### src/rtl/hazard_unit_mc_pkg.sv
// Shared types and helpers for the multi-core hazard/stall controller.
package hazard_unit_mc_pkg;

    // Widest register address / mem_to_reg select the detect helper accepts.
    localparam int LU_ADDR_W = 16;
    localparam int LU_SEL_W  = 8;

    // Load-use window states: IDLE means lu_cnt==0, HOLD means lu_cnt!=0.
    localparam logic [0:0] ST_IDLE = 1'b0;
    localparam logic [0:0] ST_HOLD = 1'b1;

    typedef struct packed {
        logic fetch;
        logic decode;
        logic execute;
        logic mem;
        logic flush;
    } stall_vec_t;

    // Width of the per-core load-use counter for a given latency.
    function automatic int cnt_width(input int lat);
        return $clog2(lat + 1);
    endfunction

    // Width of the arbiter pointer; never narrower than one bit.
    function automatic int ptr_width(input int n);
        return (n > 1) ? $clog2(n) : 1;
    endfunction

    // A load in EX whose non-zero destination feeds either ID source register.
    function automatic logic lu_detect(
        input logic [LU_SEL_W-1:0]  m2r,
        input logic [LU_ADDR_W-1:0] wr,
        input logic [LU_ADDR_W-1:0] rs,
        input logic [LU_ADDR_W-1:0] rt
    );
        return (m2r != '0) && (wr != '0) && ((rs == wr) || (rt == wr));
    endfunction

endpackage

### src/rtl/hazard_unit_mc_rr_arbiter.sv
// Round-robin arbiter for the shared data-memory port: one-hot (or zero) grant,
// search starts at rr_ptr and the pointer moves just past the winner.
module hazard_unit_mc_rr_arbiter
    import hazard_unit_mc_pkg::*;
#(
    parameter int N = 2
) (
    input  logic         clk,
    input  logic         reset,
    input  logic [N-1:0] req,
    output logic [N-1:0] grant
);

    localparam int PTR_W = ptr_width(N);

    logic [PTR_W-1:0] rr_ptr_r;
    logic [PTR_W-1:0] ptr_nxt_s;
    logic [2*N-1:0]   req_dbl_s;
    logic [N-1:0]     req_rot_s;
    logic [N-1:0]     hot_rot_s;
    logic [2*N-1:0]   hot_dbl_s;
    logic             found_s;
    int               off_s;
    int               win_s;

    // Rotate requests so bit 0 is the core at rr_ptr, pick the lowest set bit,
    // rotate the one-hot back and derive the next pointer from the winner.
    always_comb begin
        req_dbl_s = {req, req} >> rr_ptr_r;
        req_rot_s = req_dbl_s[N-1:0];
        hot_rot_s = '0;
        found_s   = 1'b0;
        off_s     = 0;
        for (int i = 0; i < N; i++) begin
            if (!found_s && req_rot_s[i]) begin
                hot_rot_s[i] = 1'b1;
                found_s      = 1'b1;
                off_s        = i;
            end else begin
                hot_rot_s[i] = hot_rot_s[i];
            end
        end
        hot_dbl_s = {{N{1'b0}}, hot_rot_s} << rr_ptr_r;
        win_s     = int'(rr_ptr_r) + off_s;
        if (win_s >= N) begin
            win_s = win_s - N;
        end else begin
            win_s = win_s;
        end
        if (reset) begin
            grant     = '0;
            ptr_nxt_s = '0;
        end else if (found_s) begin
            grant     = hot_dbl_s[N-1:0] | hot_dbl_s[2*N-1:N];
            ptr_nxt_s = (win_s == N - 1) ? '0 : PTR_W'(win_s + 1);
        end else begin
            grant     = '0;
            ptr_nxt_s = rr_ptr_r;
        end
    end

    // Pointer register; cleared by reset, otherwise follows the last winner.
    always_ff @(posedge clk) begin
        if (reset) begin
            rr_ptr_r <= '0;
        end else begin
            rr_ptr_r <= ptr_nxt_s;
        end
    end

endmodule

### src/rtl/hazard_unit_mc.sv
// Per-core hazard/stall controller: core freeze, shared-memory arbitration loss
// and load-use stalls with a configurable load-to-use latency.
module hazard_unit_mc
    import hazard_unit_mc_pkg::*;
#(
    parameter int NUM_CORES  = 2,
    parameter int REG_ADDR_W = 5,
    parameter int MEM2REG_W  = 2,
    parameter int LOAD_LAT   = 1
) (
    input  logic                            clk,
    input  logic                            reset,
    input  logic [NUM_CORES-1:0]            core_en,
    input  logic [NUM_CORES*REG_ADDR_W-1:0] wr_addr_ex,
    input  logic [NUM_CORES*MEM2REG_W-1:0]  mem_to_reg_ex,
    input  logic [NUM_CORES*REG_ADDR_W-1:0] rs_id,
    input  logic [NUM_CORES*REG_ADDR_W-1:0] rt_id,
    input  logic [NUM_CORES-1:0]            mem_req,
    output logic [NUM_CORES-1:0]            mem_grant,
    output logic [NUM_CORES-1:0]            stall_fetch,
    output logic [NUM_CORES-1:0]            stall_decode,
    output logic [NUM_CORES-1:0]            stall_execute,
    output logic [NUM_CORES-1:0]            stall_mem,
    output logic [NUM_CORES-1:0]            flush_ex
);

    localparam int CNT_W = cnt_width(LOAD_LAT);

    logic [NUM_CORES-1:0] arb_req_s;
    logic [NUM_CORES-1:0] grant_s;

    // Frozen cores never compete for the memory port.
    assign arb_req_s = mem_req & core_en;
    assign mem_grant = grant_s;

    hazard_unit_mc_rr_arbiter #(.N(NUM_CORES)) u_arb (
        .clk   (clk),
        .reset (reset),
        .req   (arb_req_s),
        .grant (grant_s)
    );

    for (genvar i = 0; i < NUM_CORES; i++) begin : g_core
        logic [CNT_W-1:0] lu_cnt_r;
        logic [CNT_W-1:0] lu_cnt_nxt_s;
        logic             detect_s;
        logic [0:0]       state_s;
        stall_vec_t       sv_s;

        assign detect_s = lu_detect(
            LU_SEL_W'(mem_to_reg_ex[i*MEM2REG_W +: MEM2REG_W]),
            LU_ADDR_W'(wr_addr_ex[i*REG_ADDR_W +: REG_ADDR_W]),
            LU_ADDR_W'(rs_id[i*REG_ADDR_W +: REG_ADDR_W]),
            LU_ADDR_W'(rt_id[i*REG_ADDR_W +: REG_ADDR_W])
        );

        assign state_s = (lu_cnt_r != '0) ? ST_HOLD : ST_IDLE;

        // Priority resolve: reset, freeze, arbitration loss, load-use, run.
        // Frozen cycles leave the counter alone so they stretch the window.
        always_comb begin
            sv_s         = '0;
            lu_cnt_nxt_s = lu_cnt_r;
            if (reset) begin
                lu_cnt_nxt_s = '0;
            end else if (!core_en[i]) begin
                sv_s = '{fetch: 1'b1, decode: 1'b1, execute: 1'b1, mem: 1'b1, flush: 1'b0};
            end else if (mem_req[i] && !grant_s[i]) begin
                sv_s = '{fetch: 1'b1, decode: 1'b1, execute: 1'b1, mem: 1'b1, flush: 1'b0};
            end else if (detect_s || (state_s == ST_HOLD)) begin
                sv_s = '{fetch: 1'b1, decode: 1'b1, execute: 1'b0, mem: 1'b0, flush: 1'b1};
                case (state_s)
                    ST_IDLE: lu_cnt_nxt_s = CNT_W'(LOAD_LAT - 1);
                    ST_HOLD: lu_cnt_nxt_s = lu_cnt_r - CNT_W'(1);
                    default: lu_cnt_nxt_s = '0;
                endcase
            end else begin
                lu_cnt_nxt_s = lu_cnt_r;
            end
        end

        // Load-use window counter.
        always_ff @(posedge clk) begin
            if (reset) begin
                lu_cnt_r <= '0;
            end else begin
                lu_cnt_r <= lu_cnt_nxt_s;
            end
        end

        assign stall_fetch[i]   = sv_s.fetch;
        assign stall_decode[i]  = sv_s.decode;
        assign stall_execute[i] = sv_s.execute;
        assign stall_mem[i]     = sv_s.mem;
        assign flush_ex[i]      = sv_s.flush;
    end

endmodule
### config.mk
export PLATFORM = asap7
export DESIGN_NAME = hazard_unit_mc
export DESIGN_NICKNAME = d
export VERILOG_FILES = /design/src/rtl/hazard_unit_mc_pkg.sv /design/src/rtl/hazard_unit_mc_rr_arbiter.sv /design/src/rtl/hazard_unit_mc.sv
export SDC_FILE = /design/constraint.sdc
export NUM_CORES = 1
export LEC_CHECK = 0
export BUFFER_PORTS_ARGS = -buffer_cell BUFx4_ASAP7_75t_R
export CORE_ASPECT_RATIO = 1.4
export CORE_MARGIN = 1
export CORE_UTILIZATION = 27
export CORNER = WC
export DETAILED_ROUTE_END_ITERATION = 7
export PLACE_DENSITY = 0.73
export SETUP_SLACK_MARGIN = 10.0
export SYNTH_ARGS = -nofsm -noshare
export SYNTH_HDL_FRONTEND = slang
export SYNTH_SLANG_ARGS = --single-unit
export TNS_END_PERCENT = 100
### constraint.sdc
# times in ps, capacitances in fF
create_clock -name clk -period 860 [get_ports clk]
set_input_delay 129 -clock clk [delete_from_list [all_inputs] [get_ports clk]]
set_output_delay 129 -clock clk [all_outputs]
set_load 2 [all_outputs]
# Yosys cells after proc, flatten, opt, wreduce, memory -nomap -nowiden
# Index checks and enable logic that the tools add are counted.
dict set report word_totals {
  regBits 3
  inputBits 40
  out_inout_bits 12
  word_cells 62
}
dict set report classes {
  n_addsub 5
  order_cmp 1
  eq_ne 5
  n_shift 2
  n_mux 20
  n_bitwise 6
  n_reduce_logical 20
}
# operator count
set ops {}
lappend ops {{5-bit two-way mux} 8}
lappend ops {{32-bit by 2-bit equality test with 1-bit output (second input constant)} 1}
lappend ops {{32-bit by 3-bit >= comparator with 1-bit output (second input constant)} 1}
lappend ops {{32-bit two-way mux} 1}
lappend ops {{32-bit by 3-bit subtractor with 32-bit output (second input constant)} 1}
lappend ops {{5-bit equality test} 4}
lappend ops {{5-bit nonzero test} 2}
lappend ops {{1-bit logical AND} 7}
lappend ops {{1-bit two-way mux} 7}
lappend ops {{3-bit AND reduction} 2}
lappend ops {{1-bit logical OR} 4}
lappend ops {{2-bit two-way mux} 2}
lappend ops {{1-bit inverter} 4}
lappend ops {{1-bit one-hot mux with 2 select lines} 2}
lappend ops {{2-bit nonzero test} 2}
lappend ops {{2-bit by 1-bit << shifter with 4-bit output} 1}
lappend ops {{4-bit by 1-bit right shift with 2-bit output} 1}
lappend ops {{1-bit logical NOT} 3}
lappend ops {{1-bit by 1-bit adder with 2-bit output} 1}
lappend ops {{2-bit AND} 1}
lappend ops {{2-bit OR} 1}
lappend ops {{1-bit subtractor (second input constant)} 2}
lappend ops {{1-bit adder (second input constant)} 1}

# Depth between registers and ports, before layout
# Gate-level depths: netlist (run 1).
dict set report logic_depth {
  depth_word 15
  mapped_depth 5
}

# Hierarchy
# From an unflattened synthesis (run 1), not the netlist that was laid out.
dict set report hier_totals {
  cells_unflattened 56
  area_unflattened_um2 6.838
}
# mod instances cells_per_inst area_per_inst_um2 seq_area_each_um2
set modules_own_cells {}
lappend modules_own_cells {hazard_unit_mc 1 47 5.847 0.000}
lappend modules_own_cells {hazard_unit_mc_rr_arbiter 1 9 0.991 0.292}

# Least setup slack after synthesis (run 1)
# OpenSTA, ideal clock, no wires.
dict set report synth_timing {
  path_type {in2out}
  startpoint {input port wr_addr_ex[3]}
  endpoint {output port flush_ex[0]}
  t_arrival_ps 361.3
  required_time_ps 731.0
  path_slack_ps 369.7
  stages 5
  n_path_buf 1
  path_cell_list {OR5x1 > OA211x2 > OA21x2 > OA211x2 > BUFx6f}
}
dict set report synth_between {
  elab_chain_cells 8
  word_cells_on_any_way 11
  cone_classes {eq/ne (2); mux (4); reduce/logical (5)}
}
# element line
set synth_rtl {}
lappend synth_rtl {{start: declaration} hazard_unit_mc.sv:14} ;# input logic [NUM_CORES*REG_ADDR_W-1:0] wr_addr_ex,
lappend synth_rtl {{5-bit equality test / 5-bit nonzero test (equally long branches)} hazard_unit_mc_pkg.sv:37} ;# return (m2r != '0) && (wr != '0) && ((rs == wr) || (rt == wr));
lappend synth_rtl {{1-bit logical OR / 1-bit logical AND (equally long branches)} hazard_unit_mc_pkg.sv:37}
lappend synth_rtl {{1-bit logical AND (*)} hazard_unit_mc_pkg.sv:37}
lappend synth_rtl {{1-bit logical OR (*)} hazard_unit_mc.sv:70} ;# end else if (detect_s || (state_s == ST_HOLD)) begin
lappend synth_rtl {{5-bit two-way mux (*)} hazard_unit_mc.sv:70}
lappend synth_rtl {{5-bit two-way mux (*)} hazard_unit_mc.sv:68} ;# end else if (mem_req[i] && !grant_s[i]) begin
lappend synth_rtl {{5-bit two-way mux (*)} hazard_unit_mc.sv:66} ;# end else if (!core_en[i]) begin
lappend synth_rtl {{5-bit two-way mux (*)} hazard_unit_mc.sv:64} ;# if (reset) begin
lappend synth_rtl {{end: declaration} hazard_unit_mc.sv:24} ;# output logic [NUM_CORES-1:0] flush_ex
# Every way passes the cells marked *; elsewhere a longest branch is shown, timed or not.

# Worst setup path after layout (run 1)
# Same ends and word-level chain as after synthesis.

==> results of run 1 <==
-- final timing paths --
path | endpoint | slack, ps | cells past startpoint
worst max-delay path | flush_ex[0] | 312 | 6
worst min-delay path | u_arb.rr_ptr_r | 120 | 2
worst max register to register | u_arb.rr_ptr_r | 626 | 3
worst min register to register | u_arb.rr_ptr_r | 120 | 2
-- per-layer routing --
layer	track usage	vias to the layer above
M7	0	-
M1	-	282
M2	0.0729	303
M4	0.0256	29
M5	0.0401	0
M3	0.106	54
M6	0	0
-- logic make-up (layout without fill, tap and decap cells) --
kind of cell | Yosys count | in the layout
AO/OA/AOI/OAI | 11 | 11
XOR/XNOR | 20 | 20
buffers and inverters | 9 | 55
flip-flops | 1 | 1
AND/OR/NAND/NOR | 14 | 14
-- power groups by stage --
stage,clock network [mW],logic (mW),registers [mW]
floorplan,0,0.00566,0.00130
global placement,0,0.0114,0.00131
detailed placement,0,0.0115,0.00131
CTS,0,0.0115,0.00131
global route,0,0.0119,0.00132
finish,0,0.0114,0.00131
-- synth_stat cells, drive strengths merged, types with 2 or more instances --
library cell  instances  area share
OA211                 3       0.051
OR2                   2       0.026
NOR2                  2       0.026
AO21                  2       0.026
OR5                   2       0.034
BUF                   5       0.064
AND5                  4       0.069
INV                   4       0.026
OA21                  3       0.045
AND2                  2       0.026
XNOR2                20        0.47
-- cell type report --
type | count | area share
Inverter | 4 | 0.0137
Timing Repair Buffer | 51 | 0.407
Tap cell | 42 | 0.0957
Sequential cell | 1 | 0.0228
Multi-Input combinational cell | 45 | 0.461
-- worst reg2reg max path, stage delays in order, from the launching register on --
cell and delay [ps]:
DFFHQNx1 85, OA21x2 49, AND3x1 44, AO21x1 27
-- metrics by stage --
| step | hold slack [ps] | instances | total power, mW | area, um^2 | worst slack [ps] |
|---|---|---|---|---|---|
| 6_report | 120 | 143 | 0.0127 | 12.8 | 312 |
| 5_1_grt | 124 | 143 | 0.0132 | 12.8 | 307 |
| 4_1_cts | 120 | 143 | 0.0128 | 12.8 | 312 |
| 3_5_place_dp | 121 | 143 | 0.0128 | 12.8 | 312 |
| 3_3_place_gp | 117 | 143 | 0.0127 | 12.8 | 313 |
| 2_1_floorplan | 113 | 55 | 0.00696 | 6.81 | 370 |
==> summary.md, run 1 <==
| Metric | Value |
|---|---|
| Status | finished clean |
| CP top delay family | compound AO/OA/AOI/OAI gates |
| Synth Register Bits | 1 |
| # rows | 21 |
| Number of global-route vias before repair | 763 |
| Area of the multi-input gates | 5.90 um^2 |
| Synthesized-area fraction occupied by adder cells | 0 |
| Layout area overhead | 88.0% |
| Syn. warnings | 1 |
| Crit path kind | input port to output pin |
| Most frequent cells in the layout | BUFx4, XNOR2x2, INVx1, AND5x1 |
| Compound-Gate Fraction of Synth Area | 0.191 |
| Clock period minus worst slack | 548 ps |
| Slowest cell on the critical path | OR5x1 |
| Slew at the pin with the worst max-slew slack | 56.6 ps |
| DRC | 0 |
| Syn Nets | 95 |
| WP data required | 731 ps |
| Post-synthesis simple-gate area fraction | 0.206 |
| Switching Power | 3.43 uW |
| Die width | 6.24 um |
| Unrepaired setup endpoints after global routing | no |
| Largest family of logic cells by synthesized area | XOR/XNOR gates |
| Worst r2r src | u_arb.rr_ptr_r |
| Sequential share of power | 0.103 |
| Power Internal | 9.13 uW |
| Synth cell types | 18 |
| Fin nets | 143 |
| Top routing layer used | M5 |
| M3 WL | 86 um |
| Leading cell type in the layout, fill and taps excluded | BUFx4 |
| # IOs | 52 |
| Post-synthesis sequential area ratio | 0.0428 |
| Grt total ovfl | 0 |
| Total track usage | 0.0498 |
| Routed len/inst | 1.33 um |
| Largest stage delay on the critical path | 72 ps |
| PortBufs | 51 |
| M4 WL post-DR | 26 um |
| Largest register FFs | 1 |
| Global-route wire length before repair | 310 um |
| PD cells | 994 nW/um^2 |
| Clock Latency Late Sink | 0.05 ps |
| Post-layout util | 0.536 |
| Final wirelength | 190 um |
| Clock transition at path regs | 0.2 ps |
| Fin Setup TNS | 0 ps |
| Largest net degree at the start of global routing | 6 |
| Xor/xnor share of the synthesized area | 0.471 |
| Leak | 165 nW |
| Initial Util | 0.285 |
| Worst path bufs/invs | 2 |
| Post_cts resized | 0 |
| Largest regs | u_arb.rr_ptr_r x1 |
| Critical path fanouts, max | 3 |
| Worst rel slew slack | 0.823 |
| 1st-iter DRT viols | 12 |
| CTS Hold Buffers Added | 0 |
| Worst setup SP type | input port |
| Tightest Hold Check Type | register to register |
| Register area | 0.292 um^2 |
| Synth Instances | 55 |
| Cell chain of the critical path | BUFx4 > OR5x1 > OA211x2 > OA21x2 > OA211x2 > BUFx4 |
| Max_cap viols | 0 |
| Vias | 668 |
| Routed Antenna Nets | 0 |
| Setup crit end kind | output pin |
| Synth Cell Area | 6.81 um^2 |
| Post-Syn Area per Cell | 0.124 um^2 |
| # fillers | 145 |
| Switching share of power | 0.269 |
| Post-DP HPWL | 189 um |
| Fraction of layout cells with a size suffix above 1 | 0.812 |
| Max Freq | 1.82 GHz |
| RD Place Congestion | 0.506 |
| Top reg by flops | u_arb.rr_ptr_r |
| Arr. time, crit path | 419 ps |
| Chip Height | 7.94 um |
| Endpoints failing setup | 0 |
| Clock share of power | 0 |
| Main synth FF type | DFFHQNx1 |
| Comb power frac | 0.897 |
| N_diodes | 0 |
| Ys async rst share | 0 |
| Die area | 49.6 um^2 |
| Core area | 23.9 um^2 |
| Worst VDD drop | 0.372 mV |
| Final hold vios | 0 |
| Clock Skew | 0 ps |
| Post-CTS setup buffer count | 0 |
| Vias per inst | 4.67 |
| Hold_sp | u_arb.rr_ptr_r |
| Pre-Repair DR Iteration Count | 2 |
| DRT M2 WL | 44 um |
| Count of pins over their slew limit | 0 |
| Period utilization | 0.638 |
| Worst setup path startpoint | wr_addr_ex[3] |
Power figures use the tool's default switching activity.
==> inputs of run 2 (changes only) <==
Settings changed: PLACE_DENSITY 0.73 to 0.75.
Clock period 860 ps to 467 ps, I/O delays scaled along.
==> run 2 against run 1 <==
Compared with the run above:
- combinational power rose by 83%
- final cell count is the same
- largest power group unchanged
- power is 83% higher
- wire length fell by 3.2%
- utilization is the same
- global-route usage down 0.40 points
- critical path depth stayed put
- clock skew did not move
==> summary.md, run 2 (same netlist as run 1, synthesis figures left out) <==
| Metric | Value |
|---|---|
| Status | finished clean |
| Hold_sp | u_arb.rr_ptr_r |
| Routed len/inst | 1.29 um |
| Largest net degree at the start of global routing | 6 |
| Worst rel slew slack | 0.813 |
| Total track usage | 0.0458 |
| Final Cell Area | 12.8 um^2 |
| CTS Hold Buffers Added | 0 |
| Worst setup path startpoint | wr_addr_ex[3] |
| Routed Antenna Nets | 0 |
| # rows | 21 |
| Die width | 6.24 um |
| Die area | 49.6 um^2 |
| Leading cell type in the layout, fill and taps excluded | BUFx4 |
| # fillers | 135 |
| Placed Area | 12.8 um^2 |
| Largest stage delay on the critical path | 73 ps |
| Setup crit end kind | output pin |
| Layout area overhead | 88.0% |
| N_diodes | 0 |
| Placed Cells incl. Taps | 143 |
| Vias | 678 |
| Cell chain of the critical path | BUFx4 > OR5x1 > OA211x2 > OA21x2 > OA211x2 > BUFx4 |
| Post-DP HPWL | 185 um |
| Most frequent cells in the layout | BUFx4, XNOR2x2, INVx1, AND5x1 |
| Max Freq | 2.31 GHz |
| Fin cells | 143 |
| Fin nets | 143 |
| Clock period minus worst slack | 432 ps |
| Core area | 23.9 um^2 |
| Chip Height | 7.94 um |
| Final wirelength | 184 um |
| Period utilization | 0.926 |
| Tightest Hold Check Type | register to register |
| Clock Latency Late Sink | 0.05 ps |
| 1st-iter DRT viols | 10 |
| Top reg by flops | u_arb.rr_ptr_r |
| Leak | 165 nW |
| # IOs | 52 |
| Post_cts resized | 0 |
| Clock Skew | 0 ps |
| Max_cap viols | 0 |
| PortBufs | 51 |
| Count of pins over their slew limit | 0 |
| Largest register FFs | 1 |
| RD Place Congestion | 0.515 |
| Pre-Repair DR Iteration Count | 2 |
| Grt total ovfl | 0 |
| Worst VDD drop | 0.659 mV |
| DRC | 0 |
| Final hold vios | 0 |
| Critical path fanouts, max | 3 |
| Endpoints failing setup | 0 |
| Vias per inst | 4.74 |
| Unrepaired setup endpoints after global routing | no |
| Arr. time, crit path | 362 ps |
| Fin Setup TNS | 0 ps |
| Largest regs | u_arb.rr_ptr_r x1 |
| Initial Util | 0.285 |
| Global-route wire length before repair | 287 um |
| Fraction of layout cells with a size suffix above 1 | 0.812 |
| WP data required | 397 ps |
| Crit path kind | input port to output pin |
| PD cells | 1820 nW/um^2 |
| Slew at the pin with the worst max-slew slack | 59.9 ps |
| Clock transition at path regs | 0.2 ps |
| Worst r2r src | u_arb.rr_ptr_r |
| Number of global-route vias before repair | 783 |
| Post-CTS setup buffer count | 0 |
| Slowest cell on the critical path | OR5x1 |
| Worst setup SP type | input port |
run 2: cell counts in the layout (fill, tap and decap cells not counted):
Identical to the previous run, type by type.
run 2: through the flow:
step                      hold WS [ps]  power (mW)  worst slack [ps]  utilization
after floorplan                   90.2      0.0128              94.6            -
after global placement             117      0.0233              37.6        0.536
after detailed placement           119      0.0235              34.7        0.536
after CTS                          120      0.0235              34.7        0.536
after global routing               124      0.0240              30.2        0.536
final                              121      0.0233              34.6        0.536
run 2: final cells by class:
cell class	instances	area [um^2]	share of cell area
flip-flops and latches	1	0.292	0.0228
inverters	4	0.175	0.0137
repair buffers	51	5.21	0.407
well taps	42	1.22	0.0957
multi-input cells	45	5.90	0.461
run 2: worst paths after layout:
kind / end / slack, ps / depth (start not counted)
worst max-delay path: flush_ex[0] / 35 / 6
worst min-delay path: u_arb.rr_ptr_r / 121 / 2
worst max register to register: u_arb.rr_ptr_r / 233 / 3
worst min register to register: u_arb.rr_ptr_r / 121 / 2
run 2: critical path, delay by kind of cell:
| kind | cells | cell delay, ps |
|---|---|---|
| AND/OR/NAND/NOR | 1 | 73 |
| AO/OA/AOI/OAI | 3 | 138 |
| buffers and inverters | 2 | 81 |
run 2: where the power goes:
part / total (mW) / switching (mW) / internal, mW
clock network: 0 / 0 / 0
logic: 0.0209 / 0.00615 / 0.0146
registers: 0.00243 / 0.000176 / 0.00225
run 2: routing by layer:
| layer | vias up | GRT usage | wire length, um |
|---|---|---|---|
| M7 | - | 0 | 0 |
| M6 | 0 | 0 | 0 |
| M5 | 0 | 0.0535 | 39 |
| M4 | 30 | 0.0283 | 26 |
| M3 | 54 | 0.0910 | 77 |
| M2 | 312 | 0.0552 | 40 |
| M1 | 282 | - | - |
==> inputs of run 3 (changes only) <==
--- a/config.mk
+++ b/config.mk
@@ -13,4 +13,5 @@
 export DETAILED_ROUTE_END_ITERATION = 7
 export PLACE_DENSITY = 0.75
+export REMOVE_ABC_BUFFERS = 1
 export SETUP_SLACK_MARGIN = 10.0
 export SYNTH_ARGS = -nofsm -noshare
==> constraint.sdc (replaced) <==
# times in ps, capacitances in fF
create_clock -name clk -period 467 [get_ports clk]
set_input_delay 70.05 -clock clk [delete_from_list [all_inputs] [get_ports clk]]
set_output_delay 70.05 -clock clk [all_outputs]
set_load 0.5 [all_outputs]
==> run 3 against run 2 <==
Compared with the run above:
- power fell by 3.9%
- combinational power fell by 4%
- via count fell by 2.4%
- sequential power barely moved
- die area did not move
- critical path type unchanged
- critical endpoint unchanged
==> summary.md, run 3 (same netlist as run 1, synthesis figures left out) <==
| Metric | Value |
|---|---|
| Status | finished clean |
| Top reg by flops | u_arb.rr_ptr_r |
| Die area | 49.6 um^2 |
| Largest regs | u_arb.rr_ptr_r x1 |
| Vias | 662 |
| Core area | 23.9 um^2 |
| Final hold vios | 0 |
| Fraction of layout cells with a size suffix above 1 | 0.812 |
| Worst reg2reg setup slack | 235 ps |
| PortBufs | 51 |
| Fin cells | 143 |
| Routed len/inst | 1.33 um |
| Grt total ovfl | 0 |
| Worst setup SP type | input port |
| # rows | 21 |
| 1st-iter DRT viols | 10 |
| Vias per inst | 4.63 |
| # IOs | 52 |
| N_diodes | 0 |
| Initial Util | 0.285 |
| Leading cell type in the layout, fill and taps excluded | BUFx4 |
| Placed Area | 12.8 um^2 |
| Layout area overhead | 88.0% |
| Total power | 22.4 uW |
| Count of pins over their slew limit | 0 |
| RD Place Congestion | 0.507 |
| PD cells | 1750 nW/um^2 |
| Most frequent cells in the layout | BUFx4, XNOR2x2, INVx1, AND5x1 |
| Clock Latency Late Sink | 0.07 ps |
| Max_cap viols | 0 |
| Die width | 6.24 um |
| Unrepaired setup endpoints after global routing | no |
| Total track usage | 0.0501 |
| Max Freq | 2.35 GHz |
| Worst VDD drop | 0.784 mV |
| Placed Cells incl. Taps | 143 |
| Fin nets | 143 |
| Worst rel slew slack | 0.818 |
| Global-route wire length before repair | 315 um |
| Clock transition at path regs | 0.2 ps |
| Arr. time, crit path | 356 ps |
| Fin Setup TNS | 0 ps |
| Final Cell Area | 12.8 um^2 |
| Chip Height | 7.94 um |
| Clock period minus worst slack | 426 ps |
| Slew at the pin with the worst max-slew slack | 58.1 ps |
| Post-DP HPWL | 189 um |
| Tightest Hold Check Type | register to register |
| Critical path fanouts, max | 3 |
| Setup crit end kind | output pin |
| Crit path kind | input port to output pin |
| Post_cts resized | 0 |
| Final wirelength | 190 um |
| Post-CTS setup buffer count | 0 |
| Largest register FFs | 1 |
| Number of global-route vias before repair | 753 |
| Post-layout util | 0.536 |
| Leak | 165 nW |
| Largest net degree at the start of global routing | 6 |
| CTS Hold Buffers Added | 0 |
| Endpoints failing setup | 0 |
| Period utilization | 0.912 |
| Clock Skew | 0 ps |
| Pre-Repair DR Iteration Count | 2 |
| DRC | 0 |
| Routed Antenna Nets | 0 |
| WP data required | 397 ps |
-- run 3: cell counts in the layout (fill, tap and decap cells not counted) --
Identical to the previous run, type by type.
-- run 3: worst paths after layout --
kind | from | endpoint | cells past startpoint
min | u_arb.rr_ptr_r | u_arb.rr_ptr_r | 2
min reg2reg | u_arb.rr_ptr_r | u_arb.rr_ptr_r | 2
max reg2reg | u_arb.rr_ptr_r | u_arb.rr_ptr_r | 3
max | wr_addr_ex[3] | flush_ex[0] | 6
-- run 3: worst max-delay path: stages --
cell     delay (ps)
BUFx4            37
OR5x1            71
OA211x2          55
OA21x2           29
OA211x2          52
BUFx4            41
-- run 3: routing by layer --
metal	vias to the layer above	track usage	wire, um
M1	282	-	-
M2	309	0.0794	51
M3	56	0.106	83
M4	15	0.0338	36
M5	0	0.0268	18
M6	0	0	0
M7	-	0	0
-- run 3: final cells by class --
cell class | instances | area (um^2)
Fill cell | 130 | 11.1
Inverter | 4 | 0.175
Multi-Input combinational cell | 45 | 5.90
Sequential cell | 1 | 0.292
Tap cell | 42 | 1.22
Timing Repair Buffer | 51 | 5.21
-- run 3: report_power, final --
| group | internal [mW] | total (mW) | switching (mW) |
|---|---|---|---|
| Sequential | 0.00225 | 0.00242 | 0.000168 |
| Combinational | 0.0146 | 0.0200 | 0.00526 |
| Clock | 0 | 0 | 0 |
-- run 3: per-stage QoR --
| stage | hold WS (ps) | worst slack, ps |
|---|---|---|
| final | 119 | 41.1 |
| after global routing | 124 | 36.8 |
| after CTS | 121 | 40.5 |
| after detailed placement | 119 | 40.5 |
| after global placement | 118 | 41.5 |
| after floorplan | 90.1 | 126 |
